<file path="src/rtl/jk_seq_pkg.sv">
// Shared types and the JK excitation function for the JK sequence driver.
package jk_seq_pkg;

  typedef enum logic [2:0] {
    IDLE  = 3'd0,
    INIT  = 3'd1,
    RUN   = 3'd2,
    DRAIN = 3'd3,
    FIN   = 3'd4
  } state_t;

  // Returns {j,k}. A JK flop can reach a new value by toggling or by an explicit set/reset.
  function automatic logic [1:0] jk_excite(input logic cur, input logic tgt,
                                           input logic use_toggle);
    if (cur == tgt) begin
      return 2'b00;
    end else if (use_toggle) begin
      return 2'b11;
    end else begin
      return {tgt, ~tgt};
    end
  endfunction

endpackage

</file>
<file path="src/rtl/jk_excite_unit.sv">
// Combinational JK excitation: the J/K pair that moves a JK flop from cur to tgt.
module jk_excite_unit
  import jk_seq_pkg::*;
#(
  parameter int USE_TOGGLE = 1
) (
  input  logic cur,
  input  logic tgt,
  output logic j,
  output logic k
);

  assign {j, k} = jk_excite(cur, tgt, USE_TOGGLE != 0);

endmodule

</file>
<file path="src/rtl/jk_seq_driver.sv">
// Drives a JK flip-flop through a handshaked stream of target Q bits.
// Define JK_SEQ_CHECK_EN to build the Q-reached-target checker (err/err_cnt).
module jk_seq_driver
  import jk_seq_pkg::*;
#(
  parameter int LEN_W      = 8,
  parameter int USE_TOGGLE = 1
) (
  input  logic             clk,
  input  logic             rst_n,
  input  logic             start,
  input  logic [LEN_W-1:0] len,
  input  logic             init_val,
  input  logic             tgt_valid,
  input  logic             tgt_bit,
  output logic             tgt_ready,
  input  logic             q_fb,
  output logic             j,
  output logic             k,
  output logic             set,
  output logic             busy,
  output logic             done,
  output logic             err,
  output logic [LEN_W-1:0] err_cnt
);

  state_t             state, state_nxt;
  logic [LEN_W-1:0]   len_q;
  logic [LEN_W-1:0]   cnt;
  logic [LEN_W-1:0]   last_idx;
  logic               init_q;
  logic               ex_j, ex_k;
  logic               accept;
  logic               start_acc;

  assign start_acc = (state == IDLE) && start;
  assign accept    = (state == RUN) && tgt_valid;
  assign last_idx  = len_q - LEN_W'(1);

  jk_excite_unit #(
    .USE_TOGGLE (USE_TOGGLE)
  ) u_excite (
    .cur (q_fb),
    .tgt (tgt_bit),
    .j   (ex_j),
    .k   (ex_k)
  );

  // NOTE: every output gets a default before the case so no path leaves one
  // unassigned; otherwise synthesis infers a latch to hold the old value.
  always_comb begin
    state_nxt = state;
    j         = 1'b0;
    k         = 1'b0;
    set       = 1'b0;
    tgt_ready = 1'b0;
    case (state)
      IDLE: begin
        if (start) begin
          state_nxt = (len == '0) ? FIN : INIT;
        end
      end
      INIT: begin
        if (init_q) begin
          set = 1'b1;
        end else begin
          k = 1'b1;
        end
        state_nxt = RUN;
      end
      RUN: begin
        tgt_ready = 1'b1;
        if (tgt_valid) begin
          j = ex_j;
          k = ex_k;
          if (cnt == last_idx) begin
            state_nxt = DRAIN;
          end
        end
      end
      DRAIN:   state_nxt = FIN;
      FIN:     state_nxt = IDLE;
      default: state_nxt = IDLE;
    endcase
  end

  // NOTE: registers use non-blocking assignments so every flop samples the
  // pre-edge values regardless of statement order.
  always_ff @(posedge clk or negedge rst_n) begin
    if (!rst_n) begin
      state  <= IDLE;
      len_q  <= '0;
      init_q <= 1'b0;
      cnt    <= '0;
      busy   <= 1'b0;
      done   <= 1'b0;
    end else begin
      state <= state_nxt;
      busy  <= (state_nxt != IDLE);
      done  <= (state_nxt == FIN);
      if (start_acc) begin
        len_q  <= len;
        init_q <= init_val;
        cnt    <= '0;
      end else if (accept) begin
        cnt <= cnt + LEN_W'(1);
      end
    end
  end

`ifdef JK_SEQ_CHECK_EN
  logic exp_q;
  logic chk_pend;

  // Each accepted bit is checked against q_fb on the cycle after its edge.
  always_ff @(posedge clk or negedge rst_n) begin
    if (!rst_n) begin
      exp_q    <= 1'b0;
      chk_pend <= 1'b0;
      err      <= 1'b0;
      err_cnt  <= '0;
    end else begin
      chk_pend <= accept;
      if (accept) begin
        exp_q <= tgt_bit;
      end
      if (start_acc) begin
        err     <= 1'b0;
        err_cnt <= '0;
      end else if (chk_pend && (state == RUN || state == DRAIN) && (q_fb != exp_q)) begin
        err <= 1'b1;
        if (err_cnt != '1) begin
          err_cnt <= err_cnt + LEN_W'(1);
        end
      end
    end
  end
`else
  assign err     = 1'b0;
  assign err_cnt = '0;
`endif

endmodule
</file>
<file path="config.mk">
export PLATFORM = ihp-sg13g2
export DESIGN_NAME = jk_seq_driver
export DESIGN_NICKNAME = d
export VERILOG_FILES = /design/src/rtl/jk_seq_pkg.sv /design/src/rtl/jk_excite_unit.sv /design/src/rtl/jk_seq_driver.sv
export SDC_FILE = /design/constraint.sdc
export NUM_CORES = 1
export LEC_CHECK = 0
export BUFFER_PORTS_ARGS = -buffer_cell sg13g2_buf_2
export CELL_PAD_IN_SITES_DETAIL_PLACEMENT = 0
export CELL_PAD_IN_SITES_GLOBAL_PLACEMENT = 1
export CORE_MARGIN = 20
export CORE_UTILIZATION = 40
export CTS_BUF_LIST = sg13g2_buf_2 sg13g2_buf_4 sg13g2_buf_8
export DETAILED_ROUTE_END_ITERATION = 6
export GPL_ROUTABILITY_DRIVEN = 0
export HOLD_SLACK_MARGIN = 0.12
export PLACE_DENSITY_LB_ADDON = 0.1
export SLEW_MARGIN = 20
export SYNTH_ARGS = -nofsm -noshare
export SYNTH_HDL_FRONTEND = slang
export SYNTH_SLANG_ARGS = --single-unit
export TNS_END_PERCENT = 1
</file>
<file path="constraint.sdc">
create_clock -name clk -period 3.5 [get_ports clk]
set_clock_uncertainty 0.15 [all_clocks]
set_input_delay 0.525 -clock clk [delete_from_list [all_inputs] [get_ports clk]]
set_output_delay 0.525 -clock clk [all_outputs]
set_load 0.02 [all_outputs]
</file>
<file path="ihp-sg13g2_excerpts/config.mk">
# From ihp-sg13g2/config.mk (excerpt)
# A value set with ?= is a default, which the design's own settings replace.
export DONT_USE_CELLS += \
sg13g2_lgcp_1 \
sg13g2_sighold \
sg13g2_slgcp_1 \
sg13g2_dfrbp_2
export MIN_ROUTING_LAYER    ?= Metal2
export MAX_ROUTING_LAYER    ?= Metal5
</file>
<file path="ihp-sg13g2_excerpts/tech.lef">
# From ihp-sg13g2/lef/sg13g2_tech.lef (excerpt)
LAYER Metal1
  TYPE ROUTING ;
  DIRECTION HORIZONTAL ;
  PITCH 0.42 ;
  WIDTH 0.16 ;
END Metal1
LAYER Metal2
  TYPE ROUTING ;
  DIRECTION VERTICAL ;
  PITCH 0.48 ;
  WIDTH 0.20 ;
END Metal2
LAYER Metal3
  TYPE ROUTING ;
  DIRECTION HORIZONTAL ;
  PITCH 0.42 ;
  WIDTH 0.20 ;
END Metal3
LAYER Metal4
  TYPE ROUTING ;
  DIRECTION VERTICAL ;
  PITCH 0.48 ;
  WIDTH 0.20 ;
END Metal4
LAYER Metal5
  TYPE ROUTING ;
  DIRECTION HORIZONTAL ;
  PITCH 0.42 ;
  WIDTH 0.20 ;
END Metal5
# From ihp-sg13g2/lef/sg13g2_stdcell.lef (excerpt)
SITE CoreSite
  CLASS CORE ;
  SIZE 0.48 BY 3.78 ;
END CoreSite
</file>
<file path="ihp-sg13g2_excerpts/setRC.tcl">
# From ihp-sg13g2/setRC.tcl (excerpt)
# Resistance in kohm and capacitance in pF, per um of wire. Final timing uses extracted values instead.
set_layer_rc -layer Metal2 -resistance 2.53519E-03 -capacitance 1.69121E-04
set_layer_rc -layer Metal3 -resistance 1.54329E-03 -capacitance 1.82832E-04
set_layer_rc -layer Metal4 -resistance 6.31424E-04 -capacitance 1.66454E-04
set_layer_rc -layer Metal5 -resistance 6.84051E-04 -capacitance 8.57431E-05
set_wire_rc -signal -resistance 2.07259E-03 -capacitance 1.73072E-04
set_wire_rc -clock -resistance 2.48603E-03 -capacitance 1.44812E-04
</file>
<file path="ihp-sg13g2_excerpts/cells.lib">
/* Parts of the Liberty data used for synthesis and timing (excerpt, values as in the source). It
   holds, for a selection of cell families, the type with the most total area after synthesis of run
   1. It also covers part of the worst setup path after layout of run 1. Some of that path's arcs
   have their delay table, with only the index points near the path's slews and loads. Other cells,
   attributes and tables are omitted. */
/* ihp-sg13g2/lib/sg13g2_stdcell_typ_1p20V_25C.lib */
library (sg13g2_stdcell_typ_1p20V_25C) {
  delay_model : table_lookup;
  capacitive_load_unit (1,pf);
  leakage_power_unit : "1pW";
  time_unit : "1ns";
  voltage_unit : "1V";
  nom_temperature : 25;
  nom_voltage : 1.2;
  operating_conditions (sg13g2_stdcell_typ_1p20V_25C) {
    process : 1;
    temperature : 25;
    voltage : 1.2;
  }
  lu_table_template (TIMING_DELAY_7x7ds1) {
    variable_1 : input_net_transition;
    variable_2 : total_output_net_capacitance;
  }
  cell (sg13g2_and2_1) {
    area : 9.072;
    pin (X) {
      direction : "output";
      function : "(A*B)";
      timing () {
        related_pin : "A";
        timing_sense : positive_unate;
        timing_type : combinational;
        cell_rise (TIMING_DELAY_7x7ds1) {
          index_1 ("0.174, 0.3294");
          index_2 ("0.001, 0.0234");
          values ( \
            "0.119611, 0.190195", \
            "0.149466, 0.222967" \
          );
        }
      }
    }
    pin (A) {
      direction : "input";
      capacitance : 0.00254256;
      rise_capacitance : 0.00254437;
      fall_capacitance : 0.00254074;
    }
    pin (B) {
      direction : "input";
      capacitance : 0.00253612;
      rise_capacitance : 0.0025895;
      fall_capacitance : 0.00248274;
    }
  }
  cell (sg13g2_buf_2) {
    area : 9.072;
    pin (X) {
      direction : "output";
      function : "A";
      timing () {
        related_pin : "A";
        timing_sense : positive_unate;
        timing_type : combinational;
        cell_rise (TIMING_DELAY_7x7ds1) {
          index_1 ("0.0186, 0.0966, 0.174");
          index_2 ("0.001, 0.0468");
          values ( \
            "0.0560683, 0.126202", \
            "0.0935084, 0.164723", \
            "0.117733, 0.190429" \
          );
        }
      }
    }
    pin (A) {
      direction : "input";
      capacitance : 0.00261926;
      rise_capacitance : 0.002663;
      fall_capacitance : 0.00257552;
    }
  }
  cell (sg13g2_dfrbpq_1) {
    area : 48.9888;
    cell_leakage_power : 510.516;
    pin (Q) {
      direction : "output";
      function : "IQ";
    }
    pin (CLK) {
      direction : "input";
      capacitance : 0.00276968;
      rise_capacitance : 0.00296935;
      fall_capacitance : 0.00253673;
    }
    pin (D) {
      direction : "input";
      capacitance : 0.00141962;
      rise_capacitance : 0.00140953;
      fall_capacitance : 0.00142972;
    }
    pin (RESET_B) {
      direction : "input";
      capacitance : 0.00508666;
      rise_capacitance : 0.00509659;
      fall_capacitance : 0.00507838;
    }
    ff (IQ,IQN) {
      clear : "RESET_B'";
      clocked_on : "CLK";
      next_state : "D";
    }
  }
  cell (sg13g2_inv_1) {
    area : 5.4432;
    pin (Y) {
      direction : "output";
      function : "!(A)";
      timing () {
        related_pin : "A";
        timing_sense : negative_unate;
        timing_type : combinational;
        cell_fall (TIMING_DELAY_7x7ds1) {
          index_1 ("0.0186, 0.0966");
          index_2 ("0.001, 0.0234, 0.039");
          values ( \
            "0.0198838, 0.0721482, 0.106608", \
            "0.0396842, 0.11785, 0.155482" \
          );
        }
      }
    }
    pin (A) {
      direction : "input";
      capacitance : 0.00286745;
      rise_capacitance : 0.0029192;
      fall_capacitance : 0.00281571;
    }
  }
  cell (sg13g2_mux2_1) {
    area : 18.144;
    cell_leakage_power : 246.339;
    pin (X) {
      direction : "output";
      function : "(!S*A0)+(S*A1)";
    }
    pin (A0) {
      direction : "input";
      capacitance : 0.00278055;
      rise_capacitance : 0.00282301;
      fall_capacitance : 0.00273808;
    }
    pin (A1) {
      direction : "input";
      capacitance : 0.00288461;
      rise_capacitance : 0.0029269;
      fall_capacitance : 0.00284232;
    }
    pin (S) {
      direction : "input";
      capacitance : 0.00505031;
      rise_capacitance : 0.00509659;
      fall_capacitance : 0.00500403;
    }
  }
  cell (sg13g2_nand2b_1) {
    area : 9.072;
    pin (Y) {
      direction : "output";
      function : "!(!A_N*B)";
      timing () {
        related_pin : "A_N";
        timing_sense : positive_unate;
        timing_type : combinational;
        cell_rise (TIMING_DELAY_7x7ds1) {
          index_1 ("0.0186, 0.0966");
          index_2 ("0.001, 0.0234");
          values ( \
            "0.0520899, 0.117563", \
            "0.0854411, 0.151485" \
          );
        }
      }
    }
    pin (A_N) {
      direction : "input";
      capacitance : 0.00224218;
      rise_capacitance : 0.0022721;
      fall_capacitance : 0.00221226;
    }
    pin (B) {
      direction : "input";
      capacitance : 0.00302537;
      rise_capacitance : 0.00314371;
      fall_capacitance : 0.00290704;
    }
  }
  cell (sg13g2_nor3_2) {
    area : 16.3296;
    pin (Y) {
      direction : "output";
      function : "!(A+B+C)";
      timing () {
        related_pin : "B";
        timing_sense : negative_unate;
        timing_type : combinational;
        cell_rise (TIMING_DELAY_7x7ds1) {
          index_1 ("0.0186, 0.0966");
          index_2 ("0.001, 0.0468");
          values ( \
            "0.0646975, 0.269395", \
            "0.0892436, 0.298488" \
          );
        }
      }
    }
    pin (A) {
      direction : "input";
      capacitance : 0.00575969;
      rise_capacitance : 0.00569391;
      fall_capacitance : 0.00582547;
    }
    pin (B) {
      direction : "input";
      capacitance : 0.0057518;
      rise_capacitance : 0.00575015;
      fall_capacitance : 0.00575344;
    }
    pin (C) {
      direction : "input";
      capacitance : 0.00557185;
      rise_capacitance : 0.00574315;
      fall_capacitance : 0.00540054;
    }
  }
  cell (sg13g2_xor2_1) {
    area : 14.5152;
    cell_leakage_power : 184.817;
    pin (X) {
      direction : "output";
      function : "(A^B)";
    }
    pin (A) {
      direction : "input";
      capacitance : 0.00574527;
      rise_capacitance : 0.00581365;
      fall_capacitance : 0.00567688;
    }
    pin (B) {
      direction : "input";
      capacitance : 0.00513561;
      rise_capacitance : 0.00521677;
      fall_capacitance : 0.00505445;
    }
  }
}
</file>
# After elaboration in Yosys (flattened, before gate mapping)
# Cells that the tools add are included.
# op_classes
addsub,2
n_eq_ne,6
mux,16
reduce_logical,6
# ops
cell,n
two-way mux 8 bit,2
two-way mux 3 bit,4
case mux 3 bit (4 select lines),1
"adder 8 x 1 -> 8 bit, second input constant",1
equality test 8 bit,1
logical NOT 8 bit,1
"subtractor 8 x 1 -> 8 bit, second input constant",1
two-way mux 1 bit,7
"equality test 3 x 2 -> 1 bit, second input constant",2
"equality test 3 x 1 -> 1 bit, second input constant",1
"equality test 3 bit, second input constant",1
logical NOT 3 bit,1
nonzero test 3 bit,1
logical AND 1 bit,2
two-way mux 2 bit,1
case mux 1 bit (2 select lines),1
nonzero test 2 bit,1
equality test 1 bit,1
# totals
regBits,22
input_bits,15
output_inout_bits,15
wordCells,36

# Longest topological paths before layout
# Gate-level depths: netlist of run 1.
# logic_depth
ltp_word,6
ltp_mapped,5
ltp_nobuf,5

# Modules after synthesis
# A second synthesis of run 1 with hierarchy kept.
# unflattened
hier_cells,124
area_unflattened_um2,2164.5
# modules_own_cells
module,n_inst,cells_per_inst,area_per_inst_um2,seq_area_each_um2
jk_seq_driver,1,122,2142.7,1028.8
jk_excite_unit,1,2,21.8,0.0

# Worst setup path before layout of run 1
# Ideal clock, no wire load.
# synth_path
path_kind,input-to-output
start,input tgt_valid
end,output k
t_arrival_ns,1.045
t_required_ns,2.825
path_slack_ns,1.780
cell_stages,4
n_path_buf,0
path_cell_list,inv_1 nor3_2 and2_1 nand2b_1
# synth_via
elab_chain_cells,2
# synth_lines
element,line,text
"start, declared",jk_seq_driver.sv:14,"input logic tgt_valid,"
two-way mux 1 bit,jk_seq_driver.sv:73,if (tgt_valid) begin
case mux 1 bit (2 select lines),jk_seq_driver.sv:57,case (state)
"end, declared",jk_seq_driver.sv:19,"output logic k,"
# Every way passes these cells.

# Final worst setup path of run 1
# Same ends and word-level chain as after synthesis.

# Use of the excerpt's cells after synthesis of run 1
# synth_cell_usage
cell,n,area_um2
dfrbpq_1,21,1028.8
mux2_1,10,181.4
xor2_1,10,145.2
nor3_2,2,32.7
inv_1,3,16.3
and2_1,1,9.1
buf_2,1,9.1
nand2b_1,1,9.1
types not in the excerpt (20),74,713.0
total,123,2144.6

# Cell delays on the worst setup path of the routed design of run 1
# Extracted parasitics: loads include the wires, and delays are computed at the effective capacitance, not at the whole load.
# layout_launch
path_kind,input-to-output
input_arrival_ns,0.5250
# layout_arcs
cell,pins,edge_in_out,input_wire_delay_ns,input_transition_ns,output_load_pF,cell_delay_ns,t_out_ns
buf_2,A -> X,rise -> rise,0.0000,0.0001,0.0035,0.0509,0.5760
inv_1,A -> Y,rise -> fall,0.0000,0.0186,0.0142,0.0505,0.6265
nor3_2,B -> Y,fall -> rise,0.0002,0.0481,0.0265,0.1889,0.8156
and2_1,A -> X,rise -> rise,0.0004,0.1985,0.0078,0.1458,0.9618
nand2b_1,A_N -> Y,rise -> rise,0.0001,0.0486,0.0034,0.0720,1.0339
buf_2,A -> X,rise -> rise,0.0000,0.0381,0.0236,0.1000,1.1339
# layout_path_end
t_arrival_ns,1.1343
t_required_ns,2.8250
path_slack_ns,1.6907

==> metrics.md, run 1 <==
| Metric | Value |
|---|---|
| Vias per Instance | `about 5.5` |
| Pins over their fanout limit | `0` |
| Placed insts | `~140` |
| Crit path DAT | `1130 ps` |
| Area delta synth->final | `12.2%` |
| Well Taps | `0` |
| Total power draw | `about 0.84 mW` |
| PwrDens | `roughly 350 nW/µm²` |
| Worst Tran Pin Value | `574 ps` |
| DIE AREA | `12800 µm²` |
| Setup_tns | `0 ps` |
| Overall routing resource usage | `around 4.4%` |
| Syn_area_per_cell | `17.4 µm²` |
| Cell area after technology mapping | `approximately 2100 µm²` |
| Clock root buffer | `buf_4` |
| Worst-skew pair later-pin latency | `approximately 190 ps` |
| Reg clk slew, reported paths | `40 ps` |
| HP Start | `done` |
| CORE AREA | `4960 µm²` |
| Fraction of layout cells with a size suffix above 1 | `around 20%` |
| Final period util | `roughly half` |
| Nets@finish | `around 170` |
| Reg-to-reg critical path startpoint | `state[0]` |
| Critical path, cell by cell | `buf_2, inv_1, nor3_2, and2_1, nand2b_1, buf_2` |
| WP data required | `~2800 ps` |
| Sequential-to-total area share from yosys stat | `between 40% and 50%` |
| Placed inst area | `roughly 2300 µm²` |
| DR pass1 iterations | `4` |
| Clock Sinks | `21` |
| Library cells used by synthesis | `28` |
| Most used cell, CP | `buf_2` |
| Die Wd | `approximately 110 µm` |
| Setup crit start | `tgt_valid` |
| CP max FO | `6` |
| Initial antenna violation count | `0` |
| Slew Viols, Final | `0` |
| Grt Metal3 use | `7.47%` |
| Max stage delay cell, worst path | `nor3_2` |
| Post-route cell area | `around 2400 µm²` |
| Outcome | `completed` |
| Routed WL | `~3700 µm` |
| Startpoint Class | `primary input` |
| P_leak | `170 nW` |
| Max Cap Violations | `0` |
| Number of CTS-inserted buffers | `5` |
| CTS H-tree depth | `2` |
| CTS tree | `built` |
| Fin crit period | `between 1500 and 2000 ps` |
| Endpoints failing setup | `0` |
| Number of setup buffers added after CTS | `0` |
| Hold Fails Final Rpt | `0` |
| Global-route wire length before repair | `just under 6000 µm` |
| DR WL/cell | `24.5 µm` |
| DR iter-0 viols | `40` |
| Die Y | `113 µm` |
| Post-cts resize count | `0` |
| I/O pins | `30` |
| Antenna diode count | `0` |
| RSZ-0062 raised after global routing | `no` |
| Clk buf depth | `2` |
| Total number of vias | `just over 800` |
| Filler Cells Inserted | `just under 300` |
| GRT busiest layer | `Metal2` |
| Slew HR | `~77%` |
| Post-DRT Antenna Nets | `0` |
| Fmax | `approximately 0.55 GHz` |
| Total grt overflow | `0` |
| Final non-filler cell total | `roughly 150` |
| VDD IR max | `around 0.0032 V` |
| Site row count | `18` |
| Post-synthesis cell count | `123` |
| Largest net degree at the start of global routing | `9` |
| # port buffers | `20` |
| Vias in the first global route | `about 910` |
| CP Capture Type | `output pin` |
| CTS Hold Bufs | `0` |
| CP peak stage delay | `about 190 ps` |
| DPL Wire Length | `2990 µm` |
| Metal4 GRT Util | `0%` |
| GR Util Metal2 | `approximately 10%` |
| Flops & latches, synth | `21` |
| Critical path type | `in -> out` |
| # DRC | `0` |
| Hold Path Class | `reg -> reg` |
| Starting Density | `43.2%` |
| Synth Warn # | `1` |
metal layers:
layer   vias to the layer above  share of wire, %  routed length [µm]
Metal1                      474                 -                   -
Metal2                      342                54                1980
Metal3                        7                46                1690
Metal4                        0              0.81                  30
Metal5                        -                 0                   0
cell families (layout without fill, tap and decap cells):
logic type	count (synthesis)	after routing	share of synthesized area, %
AOI/OAI and AO/OA	7	7	3.04
xor gates and xnor gates	17	17	11.5
buffers and inverters	15	35	5.25
DFF	21	21	48.0
muxes	10	10	8.46
other	1	9	0.338
and+or+nand+nor	52	52	23.4
through the flow:
stage	hold WS [ps]	util, %	setup slack, ps
floorplan	156	-	1780
global placement	171	46.7	1690
detailed placement	174	46.7	1680
CTS	187	48.5	1670
global route	207	48.5	1620
finish	188	48.5	1690
sequential cells by signal (all words and copies together), names as in the netlist:
name / cells
len_q: 8
init_q: 1
done: 1
cnt: 8
state: 2
busy: 1
cells in the mapped netlist:
master    instances  area, µm²
a22oi_1           1       10.8
dfrbpq_1         21       1030
nor3_1            2       18.1
o21ai_1           5       45.4
nand3_1           5       45.4
buf_4             1       14.5
buf_1            10       72.6
nand2b_2          1       14.5
buf_2             1       9.07
mux2_1           10        181
inv_1             3       16.3
nand4_1           4       43.5
nor4_2            1       21.8
nor2_1           14        102
a21oi_1           1       9.07
nor3_2            2       32.7
and3_1            1       12.7
nor4_1            4       43.5
nand3b_1          4       50.8
tielo             1       7.26
xnor2_1           7        102
nor2b_1           4       36.3
nand2_1           6       43.5
and2_1            1       9.07
nor2_2            1       10.9
nand2b_1          1       9.07
xor2_1           10        145
or2_1             1       9.07
critical path: cells and delay by family:
kind                   cells  cell delay (ps)
buffers and inverters      3              200
AND/OR/NAND/NOR            3              410
power breakdown:
part	total [mW]	internal, mW	switching [mW]
Combinational	0.244	0.126	0.118
Sequential	0.493	0.436	0.0574
Clock	0.107	0.0551	0.0519
Total	0.844	0.617	0.227
final cells by class:
| type | instances | area (µm²) | share of cell area, % |
|---|---|---|---|
| repair buffers | 24 | 210 | 8.75 |
| inverters | 3 | 16.3 | 0.679 |
| multi-input cells | 86 | 996 | 41.4 |
| tie cells | 9 | 65.3 | 2.71 |
| flip-flops and latches | 21 | 1030 | 42.8 |
| clock buffers | 5 | 72.6 | 3.02 |
| clock inverters | 3 | 16.3 | 0.679 |
cell usage in the layout, fill, tap and decap left out, types with 4 or more instances in the layout:
cell type	Yosys	layout
buf_1	10	4
buf_2	1	20
buf_4	1	5
dfrbpq_1	21	21
inv_1	3	6
mux2_1	10	10
nand2_1	6	6
nand3_1	5	5
nand3b_1	4	4
nand4_1	4	4
nor2_1	14	14
nor2b_1	4	4
nor4_1	4	4
o21ai_1	5	5
tielo	1	9
xnor2_1	7	7
xor2_1	10	10
worst paths after layout:
path                       cells past startpoint       end  slack, ps
min                                            1  state[1]        190
max in group asynchronous                      2  len_q[3]       2480
min in group asynchronous                      1      busy        420
max reg2reg                                    5  len_q[3]       1970
max                                            6         k       1690
min reg2reg                                    1  state[1]        190
No activity file was read; power rests on OpenSTA's default activity.
==> inputs of run 2 (changes only) <==
Settings changed: ABC_AREA from default to 1.
Clock period 3.5 ns to 1.8 ns, I/O delays scaled along.
==> run 2 against run 1 <==
Against the previous run: synthesized cell count rose by 18%; sequential power rose by 87%; non-clock buffer count rose by 7; routed wire length fell by 4.2%; critical endpoint unchanged; clock power rose by 100%; worst hold slack got worse by 55 ps; die area fell by 0.33%; cell count rose by 20%; register-to-register slack got worse by 1500 ps; global-route usage barely moved; design area rose by 5.0%.
==> metrics.md, run 2 <==
| Metric | Value |
|---|---|
| Reg-to-reg critical path startpoint | `len_q[1]` |
| Overall routing resource usage | `4.34% (-0.033 points)` |
| Library cells used by synthesis | `20 (-29%)` |
| DP Worst Slack | `445 ps (-1230 ps)` |
| Reg2reg end | `busy` |
| Most common cell in the netlist | `nand2_1` |
| Fin crit period | `1430 ps` |
| Fmax | `between 0.6 and 0.7 GHz` |
| Total number of vias | `889 (+8.0%)` |
| DIE AREA | `12800 µm² (-0.33%)` |
| Total grt overflow | `0 (unchanged)` |
| Site row count | `18 (unchanged)` |
| Synth top area cells | `dfrbpq_1 (48%), nand2_1 (8.2%), nor2_1 (7.1%)` |
| Starting Density | `43.3% (+0.065 points)` |
| I/O pins | `30 (unchanged)` |
| Routed WL | `3540 µm (-4.2%)` |
| Fraction of layout cells with a size suffix above 1 | `17.1% (-2.7 points)` |
| Clock Sinks | `21 (unchanged)` |
| Worst r2r path cells | `7 (+2)` |
| Clk buf depth | `2 (unchanged)` |
| Ys flop type | `dfrbpq_1` |
| DPL Wire Length | `2840 µm (-4.9%)` |
| Post-synth top area cell | `dfrbpq_1` |
| Sequential-to-total area share from yosys stat | `48.2% (+0.24 points)` |
| CP Capture Type | `output pin` |
| Flops & latches, synth | `21 (unchanged)` |
| Synth Warn # | `1 (unchanged)` |
| PwrDens | `636 nW/µm² (+81%)` |
| DR WL/cell | `19.6 µm (-20%)` |
| Hold Fails Final Rpt | `0 (unchanged)` |
| # DRC | `0 (unchanged)` |
| Well Taps | `0 (unchanged)` |
| Max Cap Violations | `0 (unchanged)` |
| Filler Cells Inserted | `297 (+0.68%)` |
| Largest family of logic cells by synthesized area | `simple AND/OR/NAND/NOR gates` |
| Setup crit start | `state[1]` |
| Endpoints failing setup | `0 (unchanged)` |
| Most frequent cells in the layout | `nand2_1 (24), nor2_1 (21), dfrbpq_1 (21)` |
| Post-synth top cells | `nand2_1 (24), dfrbpq_1 (21), nor2_1 (21)` |
| DR pass1 iterations | `4 (unchanged)` |
| CTS tree | `built` |
| Area delta synth->final | `18.4%` |
| RSZ-0062 raised after global routing | `no` |
| Nets@finish | `195 (+18%)` |
| Pins over their fanout limit | `0 (unchanged)` |
| CTS H-tree depth | `2 (unchanged)` |
| Most common cell after layout, fill and taps aside | `nand2_1` |
| Final period util | `about four fifths` |
| Slew Viols, Final | `0 (unchanged)` |
| Post-DRT Antenna Nets | `0 (unchanged)` |
| Reg clk slew, reported paths | `40 ps (about the same)` |
| Global-route wire length before repair | `5830 µm (+0.38%)` |
| Worst-skew pair later-pin latency | `190 ps (about the same)` |
| Critical path type | `reg -> out` |
| Setup_tns | `0 ps (unchanged)` |
| Clock root buffer | `buf_4` |
| P_leak | `161 nW (-5.1%)` |
| Cell area after technology mapping | `2130 µm² (-0.51%)` |
| XOR/XNOR share of the synthesized area | `8.84% (-2.7 points)` |
| # port buffers | `20 (unchanged)` |
| Outcome | `completed` |
| Simple-gate area share of the yosys netlist | `26.2% (+2.8 points)` |
| Startpoint Class | `flop` |
| Multiplexer share of the synthesized area | `5.19% (-3.3 points)` |
| Worst Tran Pin Value | `219 ps (-354 ps)` |
| Post-cts resize count | `0 (unchanged)` |
| Hold Path Class | `in -> reg` |
| Die Y | `113 µm (-0.16%)` |
| WP data required | `1380 ps (-1440 ps)` |
| Top-area cell type share of the netlist area | `48.2% (+0.24 points)` |
| Die Wd | `113 µm (-0.16%)` |
| Vias per Instance | `4.91 (-9.9%)` |
| Vias in the first global route | `981 (+7.9%)` |
| Crit path capture | `k` |
| Crit path DAT | `1010 ps (-120 ps)` |
| Post-synthesis cell count | `145 (+18%)` |
| Compound-Gate Fraction of Synth Area | `2.98% (-0.068 points)` |
| CORE AREA | `4930 µm² (-0.66%)` |
| VDD IR max | `0.00742 V (+130%)` |
| Fin util | `51.2% (+2.7 points)` |
| Initial antenna violation count | `0 (unchanged)` |
| Slew HR | `91.2% (+14 points)` |
| Antenna diode count | `0 (unchanged)` |
| Largest registers | `cnt x8, len_q x8, state x2` |
| Largest net degree at the start of global routing | `9 (unchanged)` |
| Final worst setup slack | `368 ps (-1320 ps)` |
| R2R Setup Slk | `440 ps (-1530 ps)` |
| Number of CTS-inserted buffers | `5 (unchanged)` |
| DR iter-0 viols | `17 (-57%)` |
| Syn_area_per_cell | `14.7 µm² (-16%)` |
| CP max FO | `5 (-1)` |
run 2: cell count changes in the layout (fill, tap and decap cells not counted), moves of 3 or more:
cell / before / now
nand2_1: 6 / 24
xnor2_1: 7 / 10
inv_1: 6 / 18
nor3_1: 2 / 8
xor2_1: 10 / 3
nor2_1: 14 / 21
nand4_1: 4 / 0
a21oi_1: 1 / 4
mux2_1: 10 / 5
dlygate4sd3_1: 0 / 7
nand3b_1: 4 / 0
run 2: stage by stage:
step | cell area [µm²] | power [mW] | hold WS [ps] | instances
floorplan | 2190 | 1.28 | 130 | 153
global placement | 2320 | 1.39 | 150 | 166
detailed placement | 2320 | 1.40 | 161 | 166
CTS | 2510 | 1.62 | 122 | 180
global route | 2530 | 1.72 | 123 | 181
finish | 2530 | 1.61 | 133 | 181
run 2: worst max-delay path, stage by stage (launching register included):
cell      delay (ps)
dfrbpq_1         190
inv_1             30
nor2_1            70
nand2_1           90
inv_2             50
nand2_2           90
inv_2             70
nand2_1           70
o21ai_1           50
buf_2            120
run 2: per-layer routing:
layer,track usage (%),up-vias,wire (µm)
Metal4,0,0,14
Metal1,-,526,-
Metal5,0,-,0
Metal2,10.9,361,1970
Metal3,6.98,2,1550
run 2: final cells by class:
type / count / area, µm² / area share (%)
tie cells: 9 / 65.3 / 2.59
clock inverters: 3 / 16.3 / 0.647
clock buffers: 5 / 72.6 / 2.87
flip-flops and latches: 21 / 1030 / 40.7
multi-input cells: 95 / 922 / 36.5
inverters: 17 / 96.2 / 3.81
repair buffers: 31 / 325 / 12.9
run 2: timing repair:
item | 4_1_cts | 5_1_grt
hold buffers | 6 | 1
endpoints found under the hold margin | 6 | 1
setup buffers | 0 | 0
run 2: how the worst min path moves through the flow:
stage	startpoint	end	cells past startpoint
detailed placement	len_q[3]	len_q[3]	2
finish	len[7]	len_q[7]	2
global route	len[0]	len_q[0]	2
global placement	len_q[3]	len_q[3]	2
floorplan	len_q[3]	len_q[3]	2
CTS	len[4]	len_q[4]	2
run 2: cell families after synthesis:
kind of cell,count (synthesis)
AO/OA/AOI/OAI,7
XOR/XNOR,13
buffers and inverters,28
flip-flops,21
multiplexers,6
other,1
AND/OR/NAND/NOR,69
run 2: power breakdown:
| group | internal (mW) | switching (mW) |
|---|---|---|
| combinational | 0.228 | 0.244 |
| sequential | 0.843 | 0.0775 |
| clock | 0.107 | 0.107 |
==> inputs of run 3 (changes only) <==
Settings changed: ABC_AREA 1 to 0.
Clock period 1.8 ns to 1.5 ns, I/O delays scaled along.
==> run 3 against run 2 <==
Against the previous run: clock power is 21% higher; routed wire length is 14% higher; worst hold slack better by 51 ps; worst setup slack lost 290 ps; first-iteration DRC count increased to 2.5 times the previous value; count of clock-buffer cells in the layout unchanged; core utilization grew 1.8 points; sequential power increased by 25%; total power grew 26%; design area up 4.2%; global-route usage is 0.37 points higher; register-to-register slack got worse by 220 ps; critical endpoint unchanged; highest routed layer unchanged.
==> metrics.md, run 3 (synthesis results as in run 1) <==
| Metric | Value |
|---|---|
| DIE AREA | `12800 µm² (+0.33%)` |
| Pins over their fanout limit | `0 (unchanged)` |
| I/O pins | `30 (unchanged)` |
| WP data required | `1120 ps (-260 ps)` |
| Largest net degree at the start of global routing | `9 (unchanged)` |
| Clock root buffer | `buf_4` |
| HP Start | `len_q[7]` |
| Slew HR | `81.9% (-9.4 points)` |
| Fin crit period | `1420 ps` |
| Site row count | `18 (unchanged)` |
| CP peak stage delay | `230 ps (+40 ps)` |
| CP max FO | `7 (+2)` |
| Worst r2r path cells | `3 (-4)` |
| Routed WL | `4050 µm (+14%)` |
| Total number of vias | `916 (+3.0%)` |
| Slew Viols, Final | `0 (unchanged)` |
| Global-route wire length before repair | `6290 µm (+7.9%)` |
| Clock Sinks | `21 (unchanged)` |
| Placed insts | `146 (-12%)` |
| Endpoints failing setup | `0 (unchanged)` |
| Final non-filler cell total | `168 (-7.2%)` |
| Critical path, cell by cell | `nand2b_2, nor3_2, and2_1, nand2b_1, buf_2` |
| Levels on crit path | `5 (-4)` |
| Max stage delay cell, worst path | `dfrbpq_1` |
| Hold Path Class | `reg -> reg` |
| Crit path DAT | `1040 ps (+30 ps)` |
| CTS H-tree depth | `2 (unchanged)` |
| Post-cts resize count | `0 (unchanged)` |
| P_leak | `157 nW (-2.7%)` |
| Final worst setup slack | `82.5 ps (-285 ps)` |
| Starting Density | `43.2% (-0.065 points)` |
| Reg clk slew, reported paths | `40 ps (about the same)` |
| Die Wd | `113 µm (+0.16%)` |
| Fin util | `53.0% (+1.8 points)` |
| Most frequent cells in the layout | `dfrbpq_1 (21), buf_2 (21), nor2_1 (14)` |
| Well Taps | `0 (unchanged)` |
| Total grt overflow | `0 (unchanged)` |
| DR iter-0 viols | `43 (+26)` |
| DR pass1 iterations | `2 (-2)` |
| Filler Cells Inserted | `299 (+0.67%)` |
| Register area | `1030 µm² (unchanged)` |
| VDD IR max | `0.00381 V (-49%)` |
| Overall routing resource usage | `4.71% (+0.37 points)` |
| Outcome | `completed` |
| Antenna diode count | `0 (unchanged)` |
| # port buffers | `20 (unchanged)` |
| CP Capture Type | `output pin` |
| Vias in the first global route | `961 (-2.0%)` |
| Die Y | `113 µm (+0.16%)` |
| Vias per Instance | `5.45 (+11%)` |
| Hold Fails Final Rpt | `0 (unchanged)` |
| CTS tree | `built` |
| Multi-input logic area | `996 µm² (+8.1%)` |
| DP Worst Slack | `233 ps (-212 ps)` |
| Area delta synth->final | `22.7%` |
| CORE AREA | `4960 µm² (+0.66%)` |
| Post-DRT Antenna Nets | `0 (unchanged)` |
| Final period util | `around 95%` |
| Hold Path Depth | `1 (-1)` |
| Nets@finish | `182 (-6.7%)` |
| Number of CTS-inserted buffers | `5 (unchanged)` |
| Max Cap Violations | `0 (unchanged)` |
| Fmax | `~0.71 GHz` |
| Worst hold slack | `185 ps (+51.3 ps)` |
| Startpoint Class | `flop` |
| DRT Metal2 WL | `2280 µm (+16%)` |
| Worst-skew pair later-pin latency | `190 ps (about the same)` |
| Worst hold endpoint | `len_q[7]` |
| Critical path type | `reg -> out` |
| R2R Setup Slk | `220 ps (-220 ps)` |
| Reg2reg end | `len_q[0]` |
| Largest registers | `cnt x8, len_q x8, state x2` |
| DR WL/cell | `24.1 µm (+23%)` |
| Initial antenna violation count | `0 (unchanged)` |
| Metal4 wire length | `16 µm (+14%)` |
| Worst Tran Pin Value | `454 ps (+235 ps)` |
| Routed wl Metal3 | `1750 µm (+13%)` |
| DPL Wire Length | `3150 µm (+11%)` |
| # DRC | `0 (unchanged)` |
| Reg-to-reg critical path startpoint | `state[1]` |
| CP Buf/Inv Count | `1 (-3)` |
| PwrDens | `770 nW/µm² (+21%)` |
| Top delay family on crit path | `simple AND/OR/NAND/NOR gates` |
| Fraction of layout cells with a size suffix above 1 | `18.5% (+1.3 points)` |
| Clk buf depth | `2 (unchanged)` |
==> run 3: changes by cell type in the layout (fill, tap and decap cells not counted), moves of 3 or more <==
cell           previous run  this run
dlygate4sd3_1             7        11
a21oi_1                   4         1
nand2_1                  24         6
nand4_1                   0         4
buf_1                     4         9
nand3b_1                  0         4
nor3_1                    8         2
inv_1                    18         6
xor2_1                    3        10
mux2_1                    5        10
xnor2_1                  10         7
nor2_1                   21        14
==> run 3: cell type report <==
type | instances | area share [%]
Clock inverter | 3 | 0.621
Inverter | 3 | 0.621
Multi-Input combinational cell | 86 | 37.9
Tie cell | 9 | 2.48
Clock buffer | 5 | 2.76
Timing Repair Buffer | 41 | 16.6
Sequential cell | 21 | 39.1
==> run 3: where the power goes <==
part           switching [mW]  internal [mW]
clock network           0.132          0.129
logic                   0.294          0.323
registers               0.131           1.02
==> run 3: worst max path at each step <==
stage / startpoint / end / slack [ps]
3_5_place_dp: done / k / 230
6_report: done / k / 80
3_3_place_gp: done / k / 230
2_1_floorplan: done / k / 260
4_1_cts: done / k / 10
5_1_grt: done / k / -2
==> run 3: stage by stage <==
step                cell area, µm²  setup TNS [ps]  power [mW]
floorplan                     2200               0        1.58
global placement              2340               0        1.74
detailed placement            2340               0        1.75
CTS                           2610               0        2.03
global route                  2630           -2.18        2.15
finish                        2630               0        2.03
==> run 3: layer usage <==
metal	global-route usage (%)	vias up	part of all wire (%)
Metal5	0	-	0
Metal1	-	506	-
Metal4	0	0	0.40
Metal3	7.50	6	43
Metal2	11.9	404	56
==> run 3: timing repair <==
| action | CTS | global route |
|---|---|---|
| setup buffers | 0 | 3 |
| endpoints found under the setup margin | 0 | 1 |
| hold endpoints to repair | 13 | 0 |
| hold buffers | 11 | 0 |
==> run 3: worst register-to-register path, stage by stage (launching register included) <==
cell      delay (ps)
dfrbpq_1         240
nor2_1           140
nand3b_1         420
mux2_1           220
